## config.mk

```make
export PLATFORM = asap7
export DESIGN_NAME = alu_execute_unit
export DESIGN_NICKNAME = d
export VERILOG_FILES = /design/src/rtl/alu_pkg.sv /design/src/rtl/alu_shift_engine.sv /design/src/rtl/alu_execute_unit.sv
export SDC_FILE = /design/constraint.sdc
export NUM_CORES = 1
export LEC_CHECK = 0
export BUFFER_PORTS_ARGS = -buffer_cell BUFx2_ASAP7_75t_R
export CAP_MARGIN = 10
export CORE_MARGIN = 3
export CORE_UTILIZATION = 53
export CORNER = BC
export CTS_CLUSTER_SIZE = 8
export DETAILED_ROUTE_END_ITERATION = 12
export HOLD_SLACK_MARGIN = 2.0
export PLACE_DENSITY = 0.86
export SKIP_CTS_REPAIR_TIMING = 1
export SLEW_MARGIN = 20
export SYNTH_ARGS = -nofsm -noshare
export SYNTH_HDL_FRONTEND = slang
export SYNTH_SLANG_ARGS = --single-unit
```

## constraint.sdc

```tcl
# times in ps, capacitances in fF
create_clock -name clk -period 1435 [get_ports clk]
set_clock_uncertainty 15 [all_clocks]
set_input_delay 143.5 -clock clk [delete_from_list [all_inputs] [get_ports clk]]
set_output_delay 143.5 -clock clk [all_outputs]
set_load 1 [all_outputs]
```

## src/rtl/alu_pkg.sv

```systemverilog
// Shared ALU control-word definitions used by decode-side control and the execute unit.
package alu_pkg;

    localparam int CTRL_W      = 8;
    localparam int CTRL_EN_BIT = 7;
    localparam int OP_W        = 7;

    // One-hot opcodes carried in ctrl[6:0]
    localparam logic [OP_W-1:0] OP_ADD = 7'b0000001;
    localparam logic [OP_W-1:0] OP_SUB = 7'b0000010;
    localparam logic [OP_W-1:0] OP_AND = 7'b0000100;
    localparam logic [OP_W-1:0] OP_OR  = 7'b0001000;
    localparam logic [OP_W-1:0] OP_NOT = 7'b0010000;
    localparam logic [OP_W-1:0] OP_SHR = 7'b0100000;
    localparam logic [OP_W-1:0] OP_SHL = 7'b1000000;

    typedef enum logic {
        ST_IDLE  = 1'b0,
        ST_SHIFT = 1'b1
    } state_t;

    // True when exactly one bit of the opcode field is set
    function automatic logic is_onehot(input logic [OP_W-1:0] v);
        return (v != '0) && ((v & (v - 7'd1)) == '0);
    endfunction

endpackage

```

## src/rtl/alu_shift_engine.sv

```systemverilog
// Iterative one-bit-per-cycle logical shifter: holds the working value, the
// remaining count and the direction, and exposes the next step combinationally
// so the caller can capture the final value on the same edge it is produced.
module alu_shift_engine #(
    parameter int WIDTH   = 16,
    parameter int SHAMT_W = 4
) (
    input  logic               clk,
    input  logic               rst_n,
    input  logic               i_load,
    input  logic               i_left,
    input  logic [WIDTH-1:0]   i_data,
    input  logic [SHAMT_W-1:0] i_shamt,
    input  logic               i_step,
    output logic [WIDTH-1:0]   o_next_work,
    output logic               o_carry,
    output logic               o_done
);

    logic [WIDTH-1:0]   r_work;
    logic [SHAMT_W-1:0] r_cnt;
    logic               r_left;

    // One-bit shift of the working value with zero fill; carry is the bit pushed out
    always_comb begin
        o_next_work = r_work;
        o_carry     = 1'b0;
        if (r_left) begin
            o_next_work = {r_work[WIDTH-2:0], 1'b0};
            o_carry     = r_work[WIDTH-1];
        end else begin
            o_next_work = {1'b0, r_work[WIDTH-1:1]};
            o_carry     = r_work[0];
        end
    end

    // The step that consumes the last count is the one that completes the shift
    assign o_done = i_step && (r_cnt == SHAMT_W'(1));

    // Load on accept, then advance one bit per step
    always_ff @(posedge clk or negedge rst_n) begin
        if (!rst_n) begin
            r_work <= '0;
            r_cnt  <= '0;
            r_left <= 1'b0;
        end else if (i_load) begin
            r_work <= i_data;
            r_cnt  <= i_shamt;
            r_left <= i_left;
        end else if (i_step) begin
            r_work <= o_next_work;
            r_cnt  <= r_cnt - SHAMT_W'(1);
        end
    end

endmodule

```

## src/rtl/alu_execute_unit.sv

```systemverilog
// Execute-stage ALU: single-cycle ADD/SUB/AND/OR/NOT, iterative shifts that
// stall the input handshake, registered result with Z/N/C flags and an error
// pulse for malformed control words.
module alu_execute_unit
    import alu_pkg::*;
#(
    parameter int WIDTH   = 16,
    parameter int SHAMT_W = 4
) (
    input  logic               clk,
    input  logic               rst_n,
    input  logic               in_valid,
    output logic               in_ready,
    input  logic [CTRL_W-1:0]  ctrl,
    input  logic [WIDTH-1:0]   op_a,
    input  logic [WIDTH-1:0]   op_b,
    input  logic [SHAMT_W-1:0] shamt,
    input  logic               flush,
    output logic               out_valid,
    output logic [WIDTH-1:0]   result,
    output logic               flag_z,
    output logic               flag_n,
    output logic               flag_c,
    output logic               err
);

    state_t             r_state;
    state_t             w_state_next;
    logic               r_out_valid;
    logic               r_err;
    logic [WIDTH-1:0]   r_result;
    logic               r_z;
    logic               r_n;
    logic               r_c;

    logic [OP_W-1:0]    w_op;
    logic               w_enable;
    logic               w_legal;
    logic               w_accept;
    logic               w_is_shift;
    logic               w_start_shift;
    logic               w_step;
    logic [WIDTH-1:0]   w_b_eff;
    logic               w_cin;
    logic [WIDTH:0]     w_sum;
    logic [WIDTH-1:0]   w_alu_res;
    logic               w_alu_c;
    logic [WIDTH-1:0]   w_shift_next;
    logic               w_shift_carry;
    logic               w_shift_done;

    assign w_op     = ctrl[OP_W-1:0];
    assign w_enable = ctrl[CTRL_EN_BIT];
    assign w_legal  = is_onehot(w_op);

    // Ready only while idle; held low during reset so nothing sees a handshake then
    assign in_ready      = rst_n && (r_state == ST_IDLE);
    assign w_accept      = in_valid && (r_state == ST_IDLE) && !flush;
    assign w_is_shift    = (w_op == OP_SHR) || (w_op == OP_SHL);
    assign w_start_shift = w_accept && w_enable && w_legal && w_is_shift && (shamt != '0);
    assign w_step        = (r_state == ST_SHIFT) && !flush;

    alu_shift_engine #(
        .WIDTH   (WIDTH),
        .SHAMT_W (SHAMT_W)
    ) u_shift (
        .clk         (clk),
        .rst_n       (rst_n),
        .i_load      (w_start_shift),
        .i_left      (w_op == OP_SHL),
        .i_data      (op_a),
        .i_shamt     (shamt),
        .i_step      (w_step),
        .o_next_work (w_shift_next),
        .o_carry     (w_shift_carry),
        .o_done      (w_shift_done)
    );

    // Single-cycle datapath; SUB reuses the adder as a + ~b + 1
    always_comb begin
        w_b_eff   = op_b;
        w_cin     = 1'b0;
        if (w_op == OP_SUB) begin
            w_b_eff = ~op_b;
            w_cin   = 1'b1;
        end
        w_sum     = {1'b0, op_a} + {1'b0, w_b_eff} + {{WIDTH{1'b0}}, w_cin};
        w_alu_res = '0;
        w_alu_c   = 1'b0;
        case (w_op)
            OP_ADD, OP_SUB: begin
                w_alu_res = w_sum[WIDTH-1:0];
                w_alu_c   = w_sum[WIDTH];
            end
            OP_AND:         w_alu_res = op_a & op_b;
            OP_OR:          w_alu_res = op_a | op_b;
            OP_NOT:         w_alu_res = ~op_a;
            OP_SHR, OP_SHL: w_alu_res = op_a;   // zero-length shift passes A through
            default:        w_alu_res = '0;
        endcase
    end

    // State register
    always_ff @(posedge clk or negedge rst_n) begin
        if (!rst_n) begin
            r_state <= ST_IDLE;
        end else begin
            r_state <= w_state_next;
        end
    end

    // Next-state: enter SHIFT on a multi-cycle shift, leave on completion or flush
    always_comb begin
        w_state_next = r_state;
        case (r_state)
            ST_IDLE:  if (w_start_shift) w_state_next = ST_SHIFT;
            ST_SHIFT: if (flush || w_shift_done) w_state_next = ST_IDLE;
            default:  w_state_next = ST_IDLE;
        endcase
    end

    // Result/flag registers; out_valid and err are one-cycle pulses
    always_ff @(posedge clk or negedge rst_n) begin
        if (!rst_n) begin
            r_out_valid <= 1'b0;
            r_err       <= 1'b0;
            r_result    <= '0;
            r_z         <= 1'b0;
            r_n         <= 1'b0;
            r_c         <= 1'b0;
        end else begin
            r_out_valid <= 1'b0;
            r_err       <= 1'b0;
            if (w_accept && w_enable) begin
                if (!w_legal) begin
                    // Malformed op: report it, zero the result, keep previous flags
                    r_out_valid <= 1'b1;
                    r_err       <= 1'b1;
                    r_result    <= '0;
                end else if (!w_start_shift) begin
                    r_out_valid <= 1'b1;
                    r_result    <= w_alu_res;
                    r_z         <= (w_alu_res == '0);
                    r_n         <= w_alu_res[WIDTH-1];
                    r_c         <= w_alu_c;
                end
            end else if (w_shift_done) begin
                r_out_valid <= 1'b1;
                r_result    <= w_shift_next;
                r_z         <= (w_shift_next == '0);
                r_n         <= w_shift_next[WIDTH-1];
                r_c         <= w_shift_carry;
            end
        end
    end

    assign out_valid = r_out_valid;
    assign err       = r_err;
    assign result    = r_result;
    assign flag_z    = r_z;
    assign flag_n    = r_n;
    assign flag_c    = r_c;

endmodule

```

==> qor.txt, run 1 <==
Largest fanout on the critical path: 31
Hold Crit Class: flop to flop
Synth async-reset ratio: 100%
Most used cell, CP: OR4x1
Final hold vios: 0
Starting DRT DRC Count: 234
Vias in the first global route: 5,811
RSZ-0062 raised after global routing: no
Setup violators final: 0
Cells along the critical path: BUFx2 -> INVx1 -> AND4x1 -> XNOR2x2 -> AO32x1 -> AO21x1 -> OA21x2 -> OR2x2 -> AO221x1 -> AO21x1 -> OA211x2 -> FAx1 -> INVx1 -> AO221x1 -> OR4x1 -> OR4x1 -> OR4x1 -> OR5x1 -> AOI22x1
Initial cell density of the core: 54.8%
Status: complete, no violations
Hold_ws: 24.3 ps
Core Box Area: 144 µm²
Synth Flop Type: DFFASRHQNx1
Top-level I/O count: 70
Worst skew pair latency: 44 ps
Setup crit end kind: flop
Peak VDD IR: 0.537 mV
Sink Count: 43
Drt via density: 7.94
FP Rows: 44
Max-slew violation count: 0
Max-Cap Viols: 0
Gr usage total: 6.72%
Avg Cell Area, Syn: 0.120 µm²
Largest net degree at the start of global routing: 45
Fin crit period: 687 ps
Yosys top cell area share: 20.6%
Placed inst area: 84.2 µm²
Die height: 18.2 µm
Synth Register Bits: 43
WHS Path Cells: 1
P_leak: 50.4 nW
Final ANT Viol Nets: 0
Routability Congestion: 0.571
Sequential cell area fraction in the yosys report: 20.6%
Grt ovf: 0
Clock Pin Slew Worst Setup and Hold Paths: 17 ps
Largest area contributor in the netlist: DFFASRHQNx1
Number of fill cells: 757
Hold Path End: result[8]
Post-DP HPWL: 1.52 mm
Overall Power: 161 µW
Clock buffer count from CTS: 5
Synth Cell Area: 79.1 µm²
Worst r2r path cells: 6
Worst Max-Slew Pin Slew: 210 ps
Max_slew headroom: 34.4%
CP Data Required Time: 1448 ps
Syn Inst Count: 658
Antenna cells: 0
DRC: 0
Final nets: 769
Clock buffer depth: 2
Crit share post-route: 47.8%
H-tree levels: 2
Fraction of layout instances using a drive strength above 1: 35.2%
Storage element area: 16.3 µm²
Synth area leaders: DFFASRHQNx1 21%, XNOR2x2 7.7%, AO21x1 7.4%, NOR2x1 5.6%, AO221x1 5.3%
Setup TNS: 0 ps
Die width: 18.2 µm
Yosys warnings: 1
Clock Root Buffer: BUFx4
Pwr per Cell Area: 1890 nW/µm²
Yosys cell types: 39
F_max: 1460 MHz
Kind of critical path: input port to flop
CTS tree: built
TritonRoute pass-1 iters: 4
Area of the multi-input gates: 55.4 µm²
Reg-to-Reg End: result[3]
Vias: 6,411
Worst hold start: result[8]
Avg WL per Cell: 2.36 µm
Die ar.: 332 µm²
Worst R2R Start: r_state
I/O Buffers: 69
Slowest CP cell: AND4x1
R2r setup slk: 970 ps
Area Overhead vs Synth: 7.50%
Final Cell Area: 85.1 µm²
First-pass GRT wire length: 2.94 mm
Critical path's largest stage delay: 111 ps
Post-Route WL: 1.90 mm
Crit path DAT: 700 ps
Startpoint Class: input port
-- power breakdown --
group	total (mW)	switching, mW	internal (mW)
clock network	0.0302	0.0141	0.0162
logic	0.0759	0.0371	0.0387
registers	0.0544	0.00621	0.0482
-- state kept, by name (all words and copies together) (netlist names) --
name            flops
flag_c              1
r_state             1
u_shift.r_work     16
result             16
u_shift.r_left      1
u_shift.r_cnt       4
out_valid           1
flag_z              1
flag_n              1
err                 1
-- cell type report --
class	instances	share of cell area, %
repair buffers	69	5.91
multi-input cells	488	65.1
inverters	69	3.55
tie cells	43	2.21
well taps	88	3.02
clock buffers	7	1.08
flip-flops and latches	43	19.2
-- worst max-delay path by stage --
stage | start | to | slack (ps)
global route | ctrl[0] | flag_z | 737
global placement | ctrl[0] | flag_z | 725
floorplan | ctrl[3] | flag_z | 820
detailed placement | ctrl[0] | flag_z | 715
finish | ctrl[0] | flag_z | 748
CTS | ctrl[0] | flag_z | 758
-- worst max-delay path, delay by kind of cell --
kind	cells	cell delay [ps]
AND/OR/NAND/NOR	6	238
AO/OA/AOI/OAI	8	168
buffers and inverters	3	69
XOR/XNOR	1	41
adder cells (fa/ha/maj)	1	29
-- logic make-up (layout without fill, tap and decap cells) --
family | Yosys count | after routing | synth area share (%)
adders and majority gates | 4 | 4 | 0.847
and+or+nand+nor | 223 | 223 | 26.7
other | 1 | 43 | 0.0553
buffers and inverters | 126 | 145 | 9.40
AOI/OAI and AO/OA | 206 | 206 | 31.2
DFF | 43 | 43 | 20.6
xor gates and xnor gates | 55 | 55 | 11.1
-- stage by stage --
step | std cells | worst slack [ps] | utilization [%]
after global placement | 800 | 725 | 58.3
after detailed placement | 800 | 715 | 58.3
after CTS | 807 | 758 | 58.9
final | 807 | 748 | 58.9
after global routing | 807 | 737 | 58.9
after floorplan | 700 | 820 | -
-- synthesized netlist by cell type (all sizes together), types with 10 or more instances --
library cell / number
AOI21: 15
OA21: 23
OAI21: 11
AO221: 31
DFFASRHQN: 43
AND4: 10
AND3: 18
OA31: 11
XNOR2: 38
NOR2: 51
OR5: 10
AO21: 67
OR2: 14
XOR2: 17
AND2: 40
OR3: 24
AND5: 11
OA211: 26
BUF: 57
INV: 69
NAND2: 25
OR4: 10
-- layout by cell type, fill, tap and decap left out, drive strengths merged, types with 23 or more instances in the layout --
master / Yosys / routed
DFFASRHQN: 43 / 43
BUF: 57 / 76
OR3: 24 / 24
AO21: 67 / 67
INV: 69 / 69
AO221: 31 / 31
OA21: 23 / 23
AND2: 40 / 40
TIEHI: 1 / 43
XNOR2: 38 / 38
NOR2: 51 / 51
NAND2: 25 / 25
OA211: 26 / 26
-- metal layers --
| layer | vias to the layer above | routed length, µm | track usage (%) |
|---|---|---|---|
| M1 | 2413 | - | - |
| M2 | 3421 | 591 | 14.3 |
| M3 | 506 | 881 | 13.1 |
| M4 | 69 | 318 | 2.74 |
| M5 | 2 | 111 | 2.61 |
| M6 | 0 | 0 | 0 |
| M7 | - | 0 | 0 |
(Power assumes the default switching activity.)
==> run 2: changes to the inputs <==
==> constraint.sdc (replaced) <==
# times in ps, capacitances in fF
create_clock -name clk -period 660 [get_ports clk]
set_clock_uncertainty 15 [all_clocks]
set_input_delay 66 -clock clk [delete_from_list [all_inputs] [get_ports clk]]
set_output_delay 66 -clock clk [all_outputs]
set_load 1 [all_outputs]
==> qor.txt, run 2 (same netlist as run 1, synthesis figures left out) <==
Crit share post-route: 83.8%
Final ANT Viol Nets: 0 (unchanged)
Die height: 18.2 µm (unchanged)
Reg-to-Reg End: result[4] (was result[3])
Startpoint Class: input port (unchanged)
Kind of critical path: input port to flop (unchanged)
Dpl cells: 805 (was 800)
Largest net degree at the start of global routing: 45 (unchanged)
DRC: 0 (unchanged)
Setup WS post-layout: 107 ps (was 748 ps)
Clock power frac: 19.2% (was 18.8%)
Fin crit period: 553 ps
Pwr per Cell Area: 4100 nW/µm² (was 1890 nW/µm²)
CTS tree: built (unchanged)
Drt via density: 7.83 (was 7.94)
Worst Max-Slew Pin Slew: 142 ps (was 210 ps)
Avg WL per Cell: 2.31 µm (was 2.36 µm)
Starting DRT DRC Count: 206 (was 234)
Storage element area: 16.3 µm² (unchanged)
Final hold vios: 0 (unchanged)
Die ar.: 332 µm² (unchanged)
Largest fanout on the critical path: 24 (was 31)
Fraction of layout instances using a drive strength above 1: 35.7% (was 35.2%)
Max_slew headroom: 55.5% (was 34.4%)
Post-Route WL: 1.88 mm (was 1.90 mm)
Setup crit end kind: flop (unchanged)
Sink Count: 43 (unchanged)
First-pass GRT wire length: 2.94 mm (about the same)
Clock buffer count from CTS: 5 (unchanged)
Vias in the first global route: 5,801 (was 5,811)
Psw: 126 µW (was 57.4 µW)
Status: complete, no violations (unchanged)
FP Rows: 44 (unchanged)
Peak VDD IR: 1.24 mV (was 0.537 mV)
Post-DP HPWL: 1.52 mm (about the same)
Number of fill cells: 776 (was 757)
Initial cell density of the core: 54.8% (unchanged)
Overall Power: 351 µW (was 161 µW)
Area Overhead vs Synth: 8.14% (was 7.50%)
Flop pwr share: 33.7% (was 33.9%)
Dpl ws: 70.1 ps (was 715 ps)
TritonRoute pass-1 iters: 4 (unchanged)
Setup violators final: 0 (unchanged)
Comb pwr share: 47.1% (was 47.3%)
Clock Pin Slew Worst Setup and Hold Paths: 18 ps (was 17 ps)
F_max: 1810 MHz
Worst setup endpoint: flag_z (unchanged)
Max-slew violation count: 0 (unchanged)
Gr usage total: 6.64% (was 6.72%)
Setup TNS: 0 ps (unchanged)
Worst skew pair latency: 42 ps (was 44 ps)
Cell internal pwr: 225 µW (was 103 µW)
Grt ovf: 0 (unchanged)
Crit path from: ctrl[0] (unchanged)
P_leak: 51.0 nW (was 50.4 nW)
Hold Crit Class: input port to flop (was flop to flop)
Non-Filler Instances: 813 (was 807)
Max-Cap Viols: 0 (unchanged)
Clock buffer depth: 2 (unchanged)
Commonest non-fill, non-tap cells in the layout: 69 x INVx1, 69 x BUFx2, 67 x AO21x1, 51 x NOR2x1 (unchanged)
Top-level I/O count: 70 (unchanged)
Die width: 18.2 µm (unchanged)
Hold_ws: 20.8 ps (was 24.3 ps)
RSZ-0062 raised after global routing: no (unchanged)
Area of the multi-input gates: 55.4 µm² (unchanged)
Final nets: 774 (was 769)
Antenna cells: 0 (unchanged)
Core Box Area: 144 µm² (unchanged)
Routability Congestion: 0.579 (was 0.571)
Worst r2r path cells: 7 (was 6)
R2r setup slk: 260 ps (was 970 ps)
H-tree levels: 2 (unchanged)
Clock Root Buffer: BUFx4 (unchanged)
CP Data Required Time: 673 ps (was 1448 ps)
Worst R2R Start: r_state (unchanged)
Crit path DAT: 566 ps (was 700 ps)
I/O Buffers: 69 (unchanged)
Switching part of the total: 35.9% (was 35.8%)
Vias: 6,368 (was 6,411)
[run 2: changes by cell type in the layout (fill, tap and decap cells not counted), sizes merged]
| cell | delta |
|---|---|
| INV | +1 |
| BUF | +5 |
[run 2: stage by stage]
step	util (%)	cell area, µm²
floorplan	-	81.0
global placement	58.6	84.6
detailed placement	58.6	84.6
CTS	59.3	85.6
global route	59.3	85.6
finish	59.3	85.6
[run 2: cell type report]
class,count,area share [%]
clock buffers,7,1.07
clock inverters,1,0.0852
inverters,69,3.53
multi-input cells,488,64.7
flip-flops and latches,43,19.0
well taps,88,3.00
tie cells,43,2.20
repair buffers,74,6.39
[run 2: layer usage]
metal	vias up	GRT usage, %	wire [µm]
M7	-	0	0
M3	506	12.5	856
M4	60	2.28	293
M6	0	0	0
M5	2	2.64	111
M1	2424	-	-
M2	3376	15.0	621
[run 2: worst min-delay path by stage]
stage | start | endpoint | slack (ps) | cells past startpoint
floorplan | flag_z | flag_z | 22 | 1
global placement | result[8] | result[8] | 24 | 1
detailed placement | flag_c | flag_c | 25 | 1
CTS | shamt[1] | u_shift.r_cnt[1] | 20 | 2
global route | shamt[1] | u_shift.r_cnt[1] | 18 | 2
finish | shamt[1] | u_shift.r_cnt[1] | 21 | 2
[run 2: critical path: stages]
cell	delay [ps]
BUFx2	29
INVx1	32
AND4x1	50
BUFx3	41
NAND2x1	9
AO32x1	26
AO21x1	21
OA21x2	21
OR2x2	16
AO221x1	24
AO21x1	15
OA211x2	27
FAx1	28
INVx1	8
AO221x1	23
OR4x1	27
OR4x1	27
OR4x1	26
OR5x1	31
AOI22x1	11
[run 2: power by group through the flow]
stage	logic (mW)	registers (mW)	clock network [mW]
2_1_floorplan	0.137	0.117	0
3_3_place_gp	0.163	0.120	0
3_5_place_dp	0.165	0.121	0
4_1_cts	0.165	0.118	0.0682
5_1_grt	0.173	0.119	0.0716
6_report	0.165	0.118	0.0675
==> run 3: changes to the inputs <==
==> constraint.sdc (replaced) <==
# times in ps, capacitances in fF
create_clock -name clk -period 540 [get_ports clk]
set_clock_uncertainty 15 [all_clocks]
set_input_delay 54 -clock clk [delete_from_list [all_inputs] [get_ports clk]]
set_output_delay 54 -clock clk [all_outputs]
set_load 1 [all_outputs]
==> qor.txt, run 3 (same netlist as run 1, synthesis figures left out) <==
Flop pwr share: 33.7% (about the same)
Slowest CP cell: OR5x1 (was AND4x1)
Comb pwr share: 48.1% (was 47.1%)
Antenna cells: 0 (unchanged)
Area of the multi-input gates: 55.4 µm² (unchanged)
F_max: 2020 MHz
Clock Root Buffer: BUFx4 (unchanged)
Final nets: 791 (was 774)
Worst r2r path cells: 6 (was 7)
Worst R2R Start: r_state (unchanged)
M3 wire len: 897 µm (was 856 µm)
Vias in the first global route: 5,808 (was 5,801)
I/O Buffers: 69 (unchanged)
Die height: 18.2 µm (unchanged)
Crit path from: ctrl[3] (was ctrl[0])
Clock power frac: 18.3% (was 19.2%)
P_leak: 52.6 nW (was 51.0 nW)
Pwr per Cell Area: 4920 nW/µm² (was 4100 nW/µm²)
Setup violators final: 0 (unchanged)
Area Overhead vs Synth: 10.2% (was 8.14%)
Delay-heaviest family, CP: compound AO/OA/AOI/OAI gates (was simple AND/OR/NAND/NOR gates)
Number of fill cells: 719 (was 776)
Final ANT Viol Nets: 0 (unchanged)
Crit share post-route: 91.7%
M2 Wirelength: 609 µm (was 621 µm)
Cells along the critical path: BUFx2 -> OR5x1 -> BUFx6f -> OA31x2 -> AO221x1 -> OR3x1 -> OA211x2 -> OA21x2 -> OR2x2 -> AO221x1 -> AO21x1 -> OA211x2 -> FAx1 -> INVx1 -> AO221x1 -> OR4x1 -> OR4x1 -> OR4x1 -> OR5x1 -> AOI22x1 (was BUFx2 -> INVx1 -> AND4x1 -> BUFx3 -> NAND2x1 -> AO32x1 -> AO21x1 -> OA21x2 -> OR2x2 -> AO221x1 -> AO21x1 -> OA211x2 -> FAx1 -> INVx1 -> AO221x1 -> OR4x1 -> OR4x1 -> OR4x1 -> OR5x1 -> AOI22x1)
Post-DP HPWL: 1.56 mm (was 1.52 mm)
Die width: 18.2 µm (unchanged)
CP Buf/Inv Count: 3 (was 4)
Crit path DAT: 509 ps (was 566 ps)
Setup TNS: 0 ps (unchanged)
Max-slew violation count: 0 (unchanged)
Core Box Area: 144 µm² (unchanged)
CTS tree: built (unchanged)
Dpl cells: 822 (was 805)
Drt via density: 7.89 (was 7.83)
Cell internal pwr: 275 µW (was 225 µW)
Status: complete, no violations (unchanged)
Die ar.: 332 µm² (unchanged)
Sink Count: 43 (unchanged)
CP Data Required Time: 554 ps (was 673 ps)
Overall Power: 429 µW (was 351 µW)
Peak VDD IR: 1.66 mV (was 1.24 mV)
Worst Max-Slew Pin Slew: 154 ps (was 142 ps)
Largest net degree at the start of global routing: 45 (unchanged)
Reg-to-Reg End: result[4] (unchanged)
Hold Crit Class: input port to flop (unchanged)
Kind of critical path: input port to flop (unchanged)
Psw: 153 µW (was 126 µW)
Worst skew pair latency: 43 ps (was 42 ps)
DRC: 0 (unchanged)
TritonRoute pass-1 iters: 4 (unchanged)
Critical path's largest stage delay: 39 ps (was 50 ps)
Top-level I/O count: 70 (unchanged)
WL M4: 319 µm (was 293 µm)
Largest fanout on the critical path: 7 (was 24)
Post-Route WL: 1.93 mm (was 1.88 mm)
Fraction of layout instances using a drive strength above 1: 37.2% (was 35.7%)
Starting DRT DRC Count: 207 (was 206)
R2r setup slk: 160 ps (was 260 ps)
Startpoint Class: input port (unchanged)
Grt ovf: 0 (unchanged)
Max_slew headroom: 52.0% (was 55.5%)
Fin crit period: 495 ps
H-tree levels: 2 (unchanged)
Clock Pin Slew Worst Setup and Hold Paths: 18 ps (about the same)
Worst path depth: 20 (unchanged)
Storage element area: 16.3 µm² (unchanged)
Final hold vios: 0 (unchanged)
Initial cell density of the core: 54.8% (unchanged)
Switching part of the total: 35.8% (was 35.9%)
Gr usage total: 6.76% (was 6.64%)
Most common cell after layout, fill and taps aside: BUFx2
RSZ-0062 raised after global routing: no (unchanged)
Avg WL per Cell: 2.32 µm (was 2.31 µm)
Max-Cap Viols: 0 (unchanged)
Commonest non-fill, non-tap cells in the layout: 70 x BUFx2, 69 x INVx1, 67 x AO21x1, 51 x NOR2x1 (was 69 x INVx1, 69 x BUFx2, 67 x AO21x1, 51 x NOR2x1)
Worst setup endpoint: flag_z (unchanged)
Setup crit end kind: flop (unchanged)
Clock buffer depth: 2 (unchanged)
Routability Congestion: 0.569 (was 0.579)
Clock buffer count from CTS: 5 (unchanged)
Non-Filler Instances: 830 (was 813)
First-pass GRT wire length: 2.95 mm (was 2.94 mm)
Vias: 6,550 (was 6,368)
FP Rows: 44 (unchanged)
-- run 3: power by group through the flow --
stage | combinational (mW) | clock [mW] | sequential, mW
floorplan | 0.167 | 0 | 0.144
global placement | 0.202 | 0 | 0.147
detailed placement | 0.205 | 0 | 0.147
CTS | 0.206 | 0.0784 | 0.144
global route | 0.216 | 0.0819 | 0.146
finish | 0.206 | 0.0784 | 0.144
-- run 3: metrics by stage --
| step | area [µm²] | util [%] | hold WS, ps | worst slack (ps) |
|---|---|---|---|---|
| floorplan | 81.0 | - | 22.1 | 14.9 |
| global placement | 86.3 | 59.8 | 24.2 | 9.29 |
| detailed placement | 86.3 | 59.8 | 24.5 | 4.27 |
| CTS | 87.2 | 60.4 | 8.04 | 48.7 |
| global route | 87.2 | 60.4 | 6.58 | 35.3 |
| finish | 87.2 | 60.4 | 7.97 | 44.8 |
-- run 3: worst register-to-register path: stages, from the launching register on --
cell	delay, ps
DFFASRHQNx1	69
NOR2x1	65
AND2x2	37
OAI21x1	48
INVx1	66
OA211x2	56
AOI21x1	11
-- run 3: cell type report --
cell class / count / area share [%]
Timing Repair Buffer: 91 / 8.18
Multi-Input combinational cell: 488 / 63.5
Clock buffer: 8 / 1.07
Tap cell: 88 / 2.94
Tie cell: 43 / 2.16
Inverter: 69 / 3.46
Sequential cell: 43 / 18.7
-- run 3: worst min-delay path by stage --
stage	startpoint	endpoint	cells past startpoint
after global placement	result[8]	result[8]	1
after detailed placement	result[3]	result[3]	1
after floorplan	rst_n	err	0
final	shamt[1]	u_shift.r_cnt[1]	2
after global routing	shamt[1]	u_shift.r_cnt[1]	2
after CTS	shamt[1]	u_shift.r_cnt[1]	2
-- run 3: metal layers --
layer / global-route usage (%) / part of all wire [%] / up-vias
M1: - / - / 2458
M2: 14.7 / 32 / 3473
M3: 12.9 / 47 / 553
M4: 2.78 / 17 / 64
M5: 2.60 / 5.2 / 2
M6: 0 / 0 / 0
M7: 0 / 0 / -
